--- src/rtl/mer_meter_pam.sv ---
// MER measurement engine: learns the reference level over a calibration window,
// then slices symbols and averages error, error^2 and ideal-symbol power per window.
module mer_meter_pam #(
  parameter int IN_W   = 18,
  parameter int LOG2_N = 10,
  parameter int OUT_W  = 36
) (
  input  logic                    sys_clk,
  input  logic                    reset,
  input  logic                    sym_clk_en,
  input  logic signed [IN_W-1:0]  dec_var,
  input  logic                    start,
  input  logic                    stop,
  input  logic                    mode_4pam,
  input  logic                    cont,
  output logic                    busy,
  output logic signed [IN_W-1:0]  ref_lvl,
  output logic signed [IN_W:0]    err_avg,
  output logic [OUT_W-1:0]        err_sq_avg,
  output logic [OUT_W-1:0]        sig_pwr,
  output logic                    result_valid,
  output logic [1:0]              dbg_state
);

  localparam int EW  = IN_W + 1;
  localparam int SQW = 2 * EW;
  localparam int MAW = IN_W + LOG2_N;
  localparam int EAW = EW + LOG2_N;
  localparam int SAW = SQW + LOG2_N;
  localparam logic [IN_W-1:0] MIN_V = {1'b1, {(IN_W-1){1'b0}}};
  localparam logic [IN_W-1:0] MAX_V = {1'b0, {(IN_W-1){1'b1}}};

  typedef enum logic [1:0] {
    S_IDLE = 2'd0,
    S_CAL  = 2'd1,
    S_MEAS = 2'd2
  } state_t;

  state_t              state_q;
  logic                mode_q, cont_q, stop_q;
  logic [LOG2_N-1:0]   cnt_q;

  logic                s1_vld_q, s1_last_q, s1_meas_q;
  logic [IN_W-1:0]     s1_abs_q;
  logic signed [EW-1:0] s1_err_q, s1_ideal_q;

  logic [MAW-1:0]      mag_acc_q;
  logic signed [EAW-1:0] err_acc_q;
  logic [SAW-1:0]      sq_acc_q, pwr_acc_q;

  logic [IN_W-1:0]     ref_q;
  logic signed [EW-1:0] err_avg_q;
  logic [OUT_W-1:0]    err_sq_avg_q, sig_pwr_q;
  logic                result_valid_q;

  logic                sym_ok, win_end;
  logic [MAW-1:0]      mag_sum;
  logic [IN_W-1:0]     ref_new, ref_eff, abs_d;
  logic signed [EW-1:0] r_x, half_x, three_x, neg_r_x, x_x, ideal_d, err_d;
  logic signed [SQW-1:0] e_w, i_w, err_sq, pwr_sq;
  logic signed [EAW-1:0] err_sum;
  logic [SAW-1:0]      sq_sum, pwr_sum;
  logic [SQW-1:0]      sq_mean, pwr_mean;
  logic [OUT_W-1:0]    sq_sat, pwr_sat;

  assign sym_ok  = sym_clk_en && (state_q != S_IDLE);
  assign win_end = sym_ok && (cnt_q == {LOG2_N{1'b1}});

  // A window-end symbol still in stage 2 updates ref this cycle; a symbol arriving
  // now belongs to the next window and must already slice against that new level.
  always_comb begin
    mag_sum = mag_acc_q + {{LOG2_N{1'b0}}, s1_abs_q};
    ref_new = mag_sum[MAW-1:LOG2_N];
    ref_eff = (s1_vld_q && s1_last_q) ? ref_new : ref_q;
    r_x     = {ref_eff[IN_W-1], ref_eff};
    half_x  = r_x >>> 1;
    three_x = r_x + half_x;
    neg_r_x = -r_x;
    x_x     = {dec_var[IN_W-1], dec_var};
    ideal_d = '0;
    if (mode_q) begin
      if (x_x >= r_x)        ideal_d = three_x;
      else if (!x_x[EW-1])   ideal_d = half_x;
      else if (x_x >= neg_r_x) ideal_d = -half_x;
      else                   ideal_d = -three_x;
    end else begin
      ideal_d = x_x[EW-1] ? neg_r_x : r_x;
    end
    err_d = x_x - ideal_d;
    if (dec_var == MIN_V)      abs_d = MAX_V;
    else if (dec_var[IN_W-1])  abs_d = -dec_var;
    else                       abs_d = dec_var;
  end

  always_comb begin
    e_w      = {{EW{s1_err_q[EW-1]}}, s1_err_q};
    i_w      = {{EW{s1_ideal_q[EW-1]}}, s1_ideal_q};
    err_sq   = e_w * e_w;
    pwr_sq   = i_w * i_w;
    err_sum  = err_acc_q + {{LOG2_N{s1_err_q[EW-1]}}, s1_err_q};
    sq_sum   = sq_acc_q + {{LOG2_N{1'b0}}, err_sq};
    pwr_sum  = pwr_acc_q + {{LOG2_N{1'b0}}, pwr_sq};
    sq_mean  = sq_sum[SAW-1:LOG2_N];
    pwr_mean = pwr_sum[SAW-1:LOG2_N];
    sq_sat   = (|sq_mean[SQW-1:OUT_W])  ? {OUT_W{1'b1}} : sq_mean[OUT_W-1:0];
    pwr_sat  = (|pwr_mean[SQW-1:OUT_W]) ? {OUT_W{1'b1}} : pwr_mean[OUT_W-1:0];
  end

  always_ff @(posedge sys_clk) begin
    if (!reset) begin
      state_q <= S_IDLE;
      mode_q  <= 1'b0;
      cont_q  <= 1'b0;
      stop_q  <= 1'b0;
      cnt_q   <= '0;
    end else begin
      case (state_q)
        S_IDLE: begin
          if (start) begin
            state_q <= S_CAL;
            mode_q  <= mode_4pam;
            cont_q  <= cont;
            stop_q  <= 1'b0;
            cnt_q   <= '0;
          end
        end
        S_CAL: begin
          if (stop) stop_q <= 1'b1;
          if (sym_ok) cnt_q <= cnt_q + LOG2_N'(1);
          if (win_end) state_q <= S_MEAS;
        end
        S_MEAS: begin
          if (stop) stop_q <= 1'b1;
          if (sym_ok) cnt_q <= cnt_q + LOG2_N'(1);
          if (win_end && !(cont_q && !stop_q && !stop)) begin
            state_q <= S_IDLE;
            stop_q  <= 1'b0;
          end
        end
        default: state_q <= S_IDLE;
      endcase
    end
  end

  always_ff @(posedge sys_clk) begin
    if (!reset) begin
      s1_vld_q       <= 1'b0;
      s1_last_q      <= 1'b0;
      s1_meas_q      <= 1'b0;
      s1_abs_q       <= '0;
      s1_err_q       <= '0;
      s1_ideal_q     <= '0;
      mag_acc_q      <= '0;
      err_acc_q      <= '0;
      sq_acc_q       <= '0;
      pwr_acc_q      <= '0;
      ref_q          <= '0;
      err_avg_q      <= '0;
      err_sq_avg_q   <= '0;
      sig_pwr_q      <= '0;
      result_valid_q <= 1'b0;
    end else begin
      s1_vld_q       <= sym_ok;
      result_valid_q <= 1'b0;
      if (sym_ok) begin
        s1_abs_q   <= abs_d;
        s1_err_q   <= err_d;
        s1_ideal_q <= ideal_d;
        s1_last_q  <= win_end;
        s1_meas_q  <= (state_q == S_MEAS);
      end
      if (s1_vld_q) begin
        if (s1_last_q) begin
          mag_acc_q <= '0;
          err_acc_q <= '0;
          sq_acc_q  <= '0;
          pwr_acc_q <= '0;
          ref_q     <= ref_new;
          if (s1_meas_q) begin
            err_avg_q      <= err_sum[EAW-1:LOG2_N];
            err_sq_avg_q   <= sq_sat;
            sig_pwr_q      <= pwr_sat;
            result_valid_q <= 1'b1;
          end
        end else begin
          mag_acc_q <= mag_sum;
          if (s1_meas_q) begin
            err_acc_q <= err_sum;
            sq_acc_q  <= sq_sum;
            pwr_acc_q <= pwr_sum;
          end
        end
      end
    end
  end

  assign busy         = (state_q != S_IDLE);
  assign ref_lvl      = ref_q;
  assign err_avg      = err_avg_q;
  assign err_sq_avg   = err_sq_avg_q;
  assign sig_pwr      = sig_pwr_q;
  assign result_valid = result_valid_q;
  assign dbg_state    = state_q;

endmodule

--- config.mk ---
export PLATFORM = asap7
export DESIGN_NAME = mer_meter_pam
export DESIGN_NICKNAME = d
export VERILOG_FILES = /design/src/rtl/mer_meter_pam.sv
export SDC_FILE = /design/constraint.sdc
export NUM_CORES = 2
export LEC_CHECK = 0
export BUFFER_PORTS_ARGS = -buffer_cell BUFx2_ASAP7_75t_R
export CAP_MARGIN = 20
export CORE_UTILIZATION = 65
export CORNER = BC
export DETAILED_ROUTE_END_ITERATION = 10
export GPL_ROUTABILITY_DRIVEN = 0
export PLACE_DENSITY = 0.85
export SYNTH_ARGS = -nofsm -noshare
export SYNTH_HDL_FRONTEND = slang
export SYNTH_SLANG_ARGS = --single-unit
--- constraint.sdc ---
# times in ps, capacitances in fF
create_clock -name sys_clk -period 2650 [get_ports sys_clk]
set_clock_uncertainty 5 [all_clocks]
set_input_delay 0 -clock sys_clk [delete_from_list [all_inputs] [get_ports sys_clk]]
set_output_delay 0 -clock sys_clk [all_outputs]
set_load 0.5 [all_outputs]
### Word level (Yosys, flattened, before mapping)

Cells that the tools add are included.

| word-level totals | value |
|---|---|
| bits in registers | 337 |
| input bits | 25 |
| output and inout port bits | 113 |
| word-level logic and storage cells | 97 |

| operators by class | value |
|---|---|
| add/subtract/negate cells | 11 |
| $mul | 2 |
| magnitude comparators | 2 |
| eq/ne operators | 8 |
| mux-type cells | 29 |
| reduce and logical (&&, ||, !) cells | 25 |

Operator list:

| kind | count |
|---|---|
| two-way mux 48 bit | 4 |
| adder 48 x 38 -> 48 bit | 2 |
| two-way mux 19 bit | 5 |
| multiplier 19 x 19 -> 38 bit | 2 |
| two-way mux 36 bit | 2 |
| two-way mux 29 bit | 2 |
| two-way mux 18 bit | 3 |
| adder 29 bit | 1 |
| adder 28 x 18 -> 28 bit | 1 |
| two-way mux 28 bit | 1 |
| two-way mux 10 bit | 2 |
| case mux 10 bit (2 select lines) | 1 |
| adder 18 x 17 -> 19 bit | 1 |
| greater-or-equal comparator 18 x 19 -> 1 bit | 1 |
| negation 17 -> 19 bit | 1 |
| negation 18 -> 19 bit | 1 |
| negation 19 bit | 1 |
| subtractor 18 x 19 -> 19 bit | 1 |
| equality test 18 bit, second input constant | 1 |
| greater-or-equal comparator 18 bit | 1 |
| negation 18 bit | 1 |
| AND reduction 3 bit | 4 |
| adder 10 x 1 -> 10 bit, second input constant | 1 |
| equality test 10 bit, second input constant | 1 |
| other kinds (15) | 36 |

### Logic depth before layout (Yosys ltp)

| logic depth | value |
|---|---|
| depth after elaboration | 9 |
| gate-level depth with buffers | 39 |
| mapped depth without buffers | 34 |

### Worst setup path after synthesis

No wires, ideal clock.

| timing | value |
|---|---|
| path kind | register to register |
| start point | register s1_err_q[7] |
| end point | register err_sq_avg_q[0], in the netlist err_sq_avg[0] |
| library setup time | 7.0 ps |
| arrival | 978.7 ps |
| required time | 2638.0 ps |
| path slack | 1659.3 ps |
| cell stages (with the launch flop) | 36 |
| path buffers | 7 |
| period minus slack after synthesis | 990.7 ps |
| cell sequence | DFFHQNx1 -> BUFx2 -> BUFx2 -> BUFx2 -> BUFx2 -> NOR2x1 -> FAx1 -> INVx1 -> FAx1 -> INVx1 -> FAx1 -> INVx1 -> FAx1 -> XOR2x2 -> FAx1 -> INVx1 -> AND3x1 -> XNOR2x2 -> NAND2x1 -> OAI21x1 -> AO21x1 -> BUFx3 -> AO21x1 -> AO221x1 -> XNOR2x2 -> XNOR2x2 -> OR2x2 -> OR5x1 -> OA211x2 -> OR5x1 -> BUFx3 -> OR3x1 -> OR4x1 -> AO31x2 -> BUFx3 -> OA21x2 |

| between the ends | value |
|---|---|
| cells in the longest elaborated chain, start to end | 4 |

Ends and longest elaborated chain:

| item | RTL line | RTL |
|---|---|---|
| start, declared | 45 | `logic signed [EW-1:0] s1_err_q, s1_ideal_q;` |
| start signal, assigned | 167 | `s1_err_q <= err_d;` |
| multiplier 19 x 19 -> 38 bit * | 98 | `err_sq = e_w * e_w;` |
| adder 48 x 38 -> 48 bit * | 101 | `sq_sum = sq_acc_q + {{LOG2_N{1'b0}}, err_sq};` |
| OR reduction 2 bit | 105 | `sq_sat = (\|sq_mean[SQW-1:OUT_W]) ? {OUT_W{1'b1}} : sq_mean[OUT_W-1:0];` |
| two-way mux 36 bit * | 105 |  |
| end signal, assigned | 181 | `err_sq_avg_q <= sq_sat;` |
| end, declared | 53 | `logic [OUT_W-1:0] err_sq_avg_q, sig_pwr_q;` |

Every way passes the cells marked *; elsewhere a longest branch is shown, timed or not.
A chain may end at the register's enable or synchronous reset.

### Worst setup path after layout

| timing | value |
|---|---|
| start point | register s1_ideal_q[5] |
| end point | register sig_pwr_q[7], in the netlist sig_pwr[7] |

| between the ends | value |
|---|---|
| cells in the longest elaborated chain, start to end | 4 |

Ends and longest elaborated chain:

| item | RTL line | RTL |
|---|---|---|
| start, declared | 45 |  |
| start signal, assigned | 168 | `s1_ideal_q <= ideal_d;` |
| multiplier 19 x 19 -> 38 bit * | 99 | `pwr_sq = i_w * i_w;` |
| adder 48 x 38 -> 48 bit * | 102 | `pwr_sum = pwr_acc_q + {{LOG2_N{1'b0}}, pwr_sq};` |
| OR reduction 2 bit | 106 | `pwr_sat = (\|pwr_mean[SQW-1:OUT_W]) ? {OUT_W{1'b1}} : pwr_mean[OUT_W-1:0];` |
| two-way mux 36 bit * | 106 |  |
| end signal, assigned | 182 | `sig_pwr_q <= pwr_sat;` |
| end, declared | 53 |  |

Marks and branches as above.

==> key figures <==
Die
  • Die W: 36.8 µm
  • Die area: 1360 µm²
  • Initial Util: roughly 66%
  • Die height: ~37 µm
  • I/O pin total: 138
  • Core area: 1200 µm²
  • Cell row count: 128

GRT
  • Grt ovf: 0
  • GRT Total Usage: around 14%
  • Vias in the first global route: 52264
  • Pin count of the biggest net entering global routing: approximately 150
  • First-pass GRT wire length: 26200 µm

Yosys
  • Xor and xnor area share after synthesis: 17.5%
  • Yosys warns: 1
  • Sequential element share of the synthesized area: between 10% and 20%
  • Top cells by area, synth: XNOR2x2 14%, DFFHQNx1 12%, FAx1 12%, INVx1 6.3%, NOR2x1 5.2%
  • Async SR Flop Fraction: 0%
  • Largest family of logic cells by synthesized area: simple AND/OR/NAND/NOR gates
  • Syn avg cell area: about 0.12 µm²
  • Post-synthesis compound-gate area fraction: roughly 20%
  • Syn_nets: approximately 7300
  • Post-synthesis cell count: 6822
  • Commonest cells in the netlist: 1137 x INVx1, 665 x XNOR2x2, 477 x FAx1
  • Most common cell in the synthesized netlist: INVx1
  • Prevailing post-synth register cell: DFFHQNx1
  • Adder-cell area share of the yosys netlist: 16.7%
  • Simple-gate share of the synthesized area: between 20% and 30%
  • Share of the synthesized area in the top cell type: a little over an eighth
  • Netlist cell types: 52
  • Synthesized area: between 700 and 800 µm²
  • Flops & latches, synth: approximately 340
  • Top cell type by total area after synthesis: XNOR2x2

Route
  • M3 routed WL: 8380 µm
  • Post-DRT Antenna Nets: 0
  • Wl on M2: between 5000 and 6000 µm
  • Vias: 57630
  • Number of detailed-route iterations in the first pass: 6
  • Remaining DRCs: 0
  • 1st-iter DRT viols: 1550
  • Via density: 8.18
  • Routed length per placed instance: 2.36 µm
  • DR WL M4: ~2400 µm
  • Wirelength, routed: approximately 17000 µm

STA
  • Final setup violation count: 0
  • Final Max Tran Viols: 0
  • RSZ-0062 raised after global routing: false
  • Minimum clock period: 1168 ps
  • Final period util: between 40 and 50%
  • Worst slew pin tran: 235 ps
  • Fin Setup TNS: 0 ps
  • Achievable Freq: 856 MHz
  • Final hold vios: 0
  • Hold slack: a little over 5 ps
  • Slew HR: 26.5%

Setup path
  • CP arrival: around 1200 ps
  • Req. time, crit path: 2707 ps
  • R2r startpoint: s1_ideal_q[5]$_SDFFE_PN0P_
  • Worst setup EP type: flip-flop
  • CP startpoint kind: flip-flop
  • Critical register-to-register path endpoint: sig_pwr[7]$_SDFFE_PN0P_
  • Crit-path max cell delay: 144 ps
  • Reg2reg setup slack: 1482 ps
  • Slowest CP cell: FAx1
  • Critical path buffer and inverter count: 1
  • Setup CP Type: flip-flop to flip-flop
  • CP top delay family: compound AO/OA/AOI/OAI gates
  • Crit path max fanout: 36
  • R2R depth: 29

Layout
  • Fin area: ~800 µm²
  • Reg area: 98.0 µm²
  • Fraction of layout cells with a size suffix above 1: 40.0%
  • Footprint of the multi-input gates: between 600 and 700 µm²
  • Nets: 7215
  • Fill cells: 5820
  • Diode count: 0
  • Area grow syn2layout: 1.23%

Worst hold path
  • Hold depth: 5
  • Hold path startpoint: dec_var[8]
  • Worst hold path class: primary input to flip-flop
  • Hold Crit Endpoint: s1_abs_q[9]$_SDFFE_PN0P_

CTS
  • CTS tree: built
  • Worst skew pair latency: about 80 ps
  • Root Driver: BUFx8
  • PostCTS Resize Cnt: 0
  • CTS Sinks: roughly 340
  • Clock Path Buffers: 3
  • CTS Buf Count: 21
  • # H-tree levels: 1
  • Worst-path clk slew: 14 ps

Placement
  • Port Buffers: 137
  • Placed Area: 782 µm²
  • Post-DP HPWL: 12700 µm

Job
  • Max-cap violations: 0

Power and ir drop
  • Overall power: 0.734 mW
  • LEAKAGE: a little over 600 nW
  • Worst vdd ir: 0.000539 V
  • Pwr Density: a little over 900 nW/µm²

Run status
  • Status: complete, no violations
worst register-to-register path, delay by kind of cell (launching register included):
kind                       cells  stage delay (ps)
AOI/OAI and AO/OA             14              371
and+or+nand+nor               10              310
buffers and inverters          1               25
adders and majority gates      4              330
DFF                            1              116
cells by family (layout without fill, tap and decap cells):
logic type | Yosys count | count (layout)
AO/OA/AOI/OAI | 1366 | 1366
adder cells (fa/ha/maj) | 741 | 741
buffers and inverters | 1526 | 1431
AND/OR/NAND/NOR | 1993 | 1993
flip-flops | 336 | 336
XOR/XNOR | 860 | 860
routing by layer:
metal | vias up | GRT usage [%] | part of all wire, %
M4 | 294 | 3.14 | 14
M2 | 31974 | 34.0 | 33
M7 | - | 0 | 0
M3 | 4369 | 30.5 | 50
M6 | 0 | 0 | 0.030
M1 | 20989 | - | -
M5 | 4 | 1.90 | 2.0
power breakdown:
group	switching (mW)	leakage (nW)	internal [mW]	total (mW)
Sequential	0.0132	55.3	0.195	0.208
Clock	0.0785	9.02	0.0921	0.171
Combinational	0.189	547	0.166	0.356
sequential cells by signal (all words and copies together) (netlist names):
signal,flops
err_acc_q,29
err_avg,19
s1_abs_q,17
stop_q,1
result_valid,1
s1_last_q,1
sig_pwr,36
s1_vld_q,1
s1_meas_q,1
sq_acc_q,48
dbg_state,2
mag_acc_q,28
cont_q,1
err_sq_avg,36
s1_err_q,19
pwr_acc_q,48
mode_q,1
s1_ideal_q,19
cnt_q,10
ref_lvl,18
cells in the final DEF (no fill, tap or decap), types with 22 or more instances in the layout:
master    synthesis  layout
BUFx2           363     224
OAI21x1          85      85
MAJx2           264     264
AO32x1          104     104
DFFHQNx1        336     336
AO22x1           38      38
OR4x1            83      83
AO211x2          26      26
NOR3x1           22      22
BUFx3            14      29
AOI21x1         102     102
XNOR2x2         665     665
OA21x2          394     394
AO21x1          274     273
AND5x1           26      26
OR5x1            28      28
AND2x2          425     425
FAx1            477     477
XOR2x2          190     190
AND4x1           62      62
AND3x1          193     193
AOI211x1         38      38
AO221x1          40      40
OR3x1           181     181
NOR2x1          469     468
NAND2x1         269     269
OA211x2         144     144
OAI22x1          24      24
OR2x2           209     209
INVx1          1137    1137
repair_timing:
action | in CTS | in global routing
hold buffers | 86 | 0
setup buffers | 0 | 0
hold endpoints to repair | 115 | 0
per-stage QoR:
step / instances / setup slack [ps] / util (%)
2_1_floorplan: 6822 / 1659 / -
3_3_place_gp: 6923 / 1517 / 65.0
3_5_place_dp: 6923 / 1498 / 65.0
4_1_cts: 7046 / 1495 / 66.4
5_1_grt: 7048 / 1450 / 66.4
6_report: 7048 / 1482 / 66.4
worst max-delay path by stage:
stage / slack, ps / from / cells past startpoint / endpoint
CTS: 1495 / s1_ideal_q[3]$_SDFFE_PN0P_ / 30 / sig_pwr[5]$_SDFFE_PN0P_
floorplan: 1659 / s1_err_q[7]$_SDFFE_PN0P_ / 35 / err_sq_avg[0]$_SDFFE_PN0P_
global route: 1450 / s1_ideal_q[3]$_SDFFE_PN0P_ / 30 / sig_pwr[5]$_SDFFE_PN0P_
global placement: 1517 / s1_ideal_q[5]$_SDFFE_PN0P_ / 29 / sig_pwr[5]$_SDFFE_PN0P_
detailed placement: 1498 / s1_ideal_q[5]$_SDFFE_PN0P_ / 29 / sig_pwr[5]$_SDFFE_PN0P_
finish: 1482 / s1_ideal_q[5]$_SDFFE_PN0P_ / 29 / sig_pwr[7]$_SDFFE_PN0P_
final cells by class:
| type | instances | share of cell area [%] |
|---|---|---|
| tap | 321 | 1.17 |
| inverter | 1138 | 6.24 |
| clock inverter | 6 | 0.164 |
| sequential | 336 | 12.3 |
| clock buffer | 31 | 1.06 |
| timing repair buffer | 256 | 2.47 |
| multi-input combinational | 4960 | 76.6 |
No activity file was read; power rests on OpenSTA's default activity.
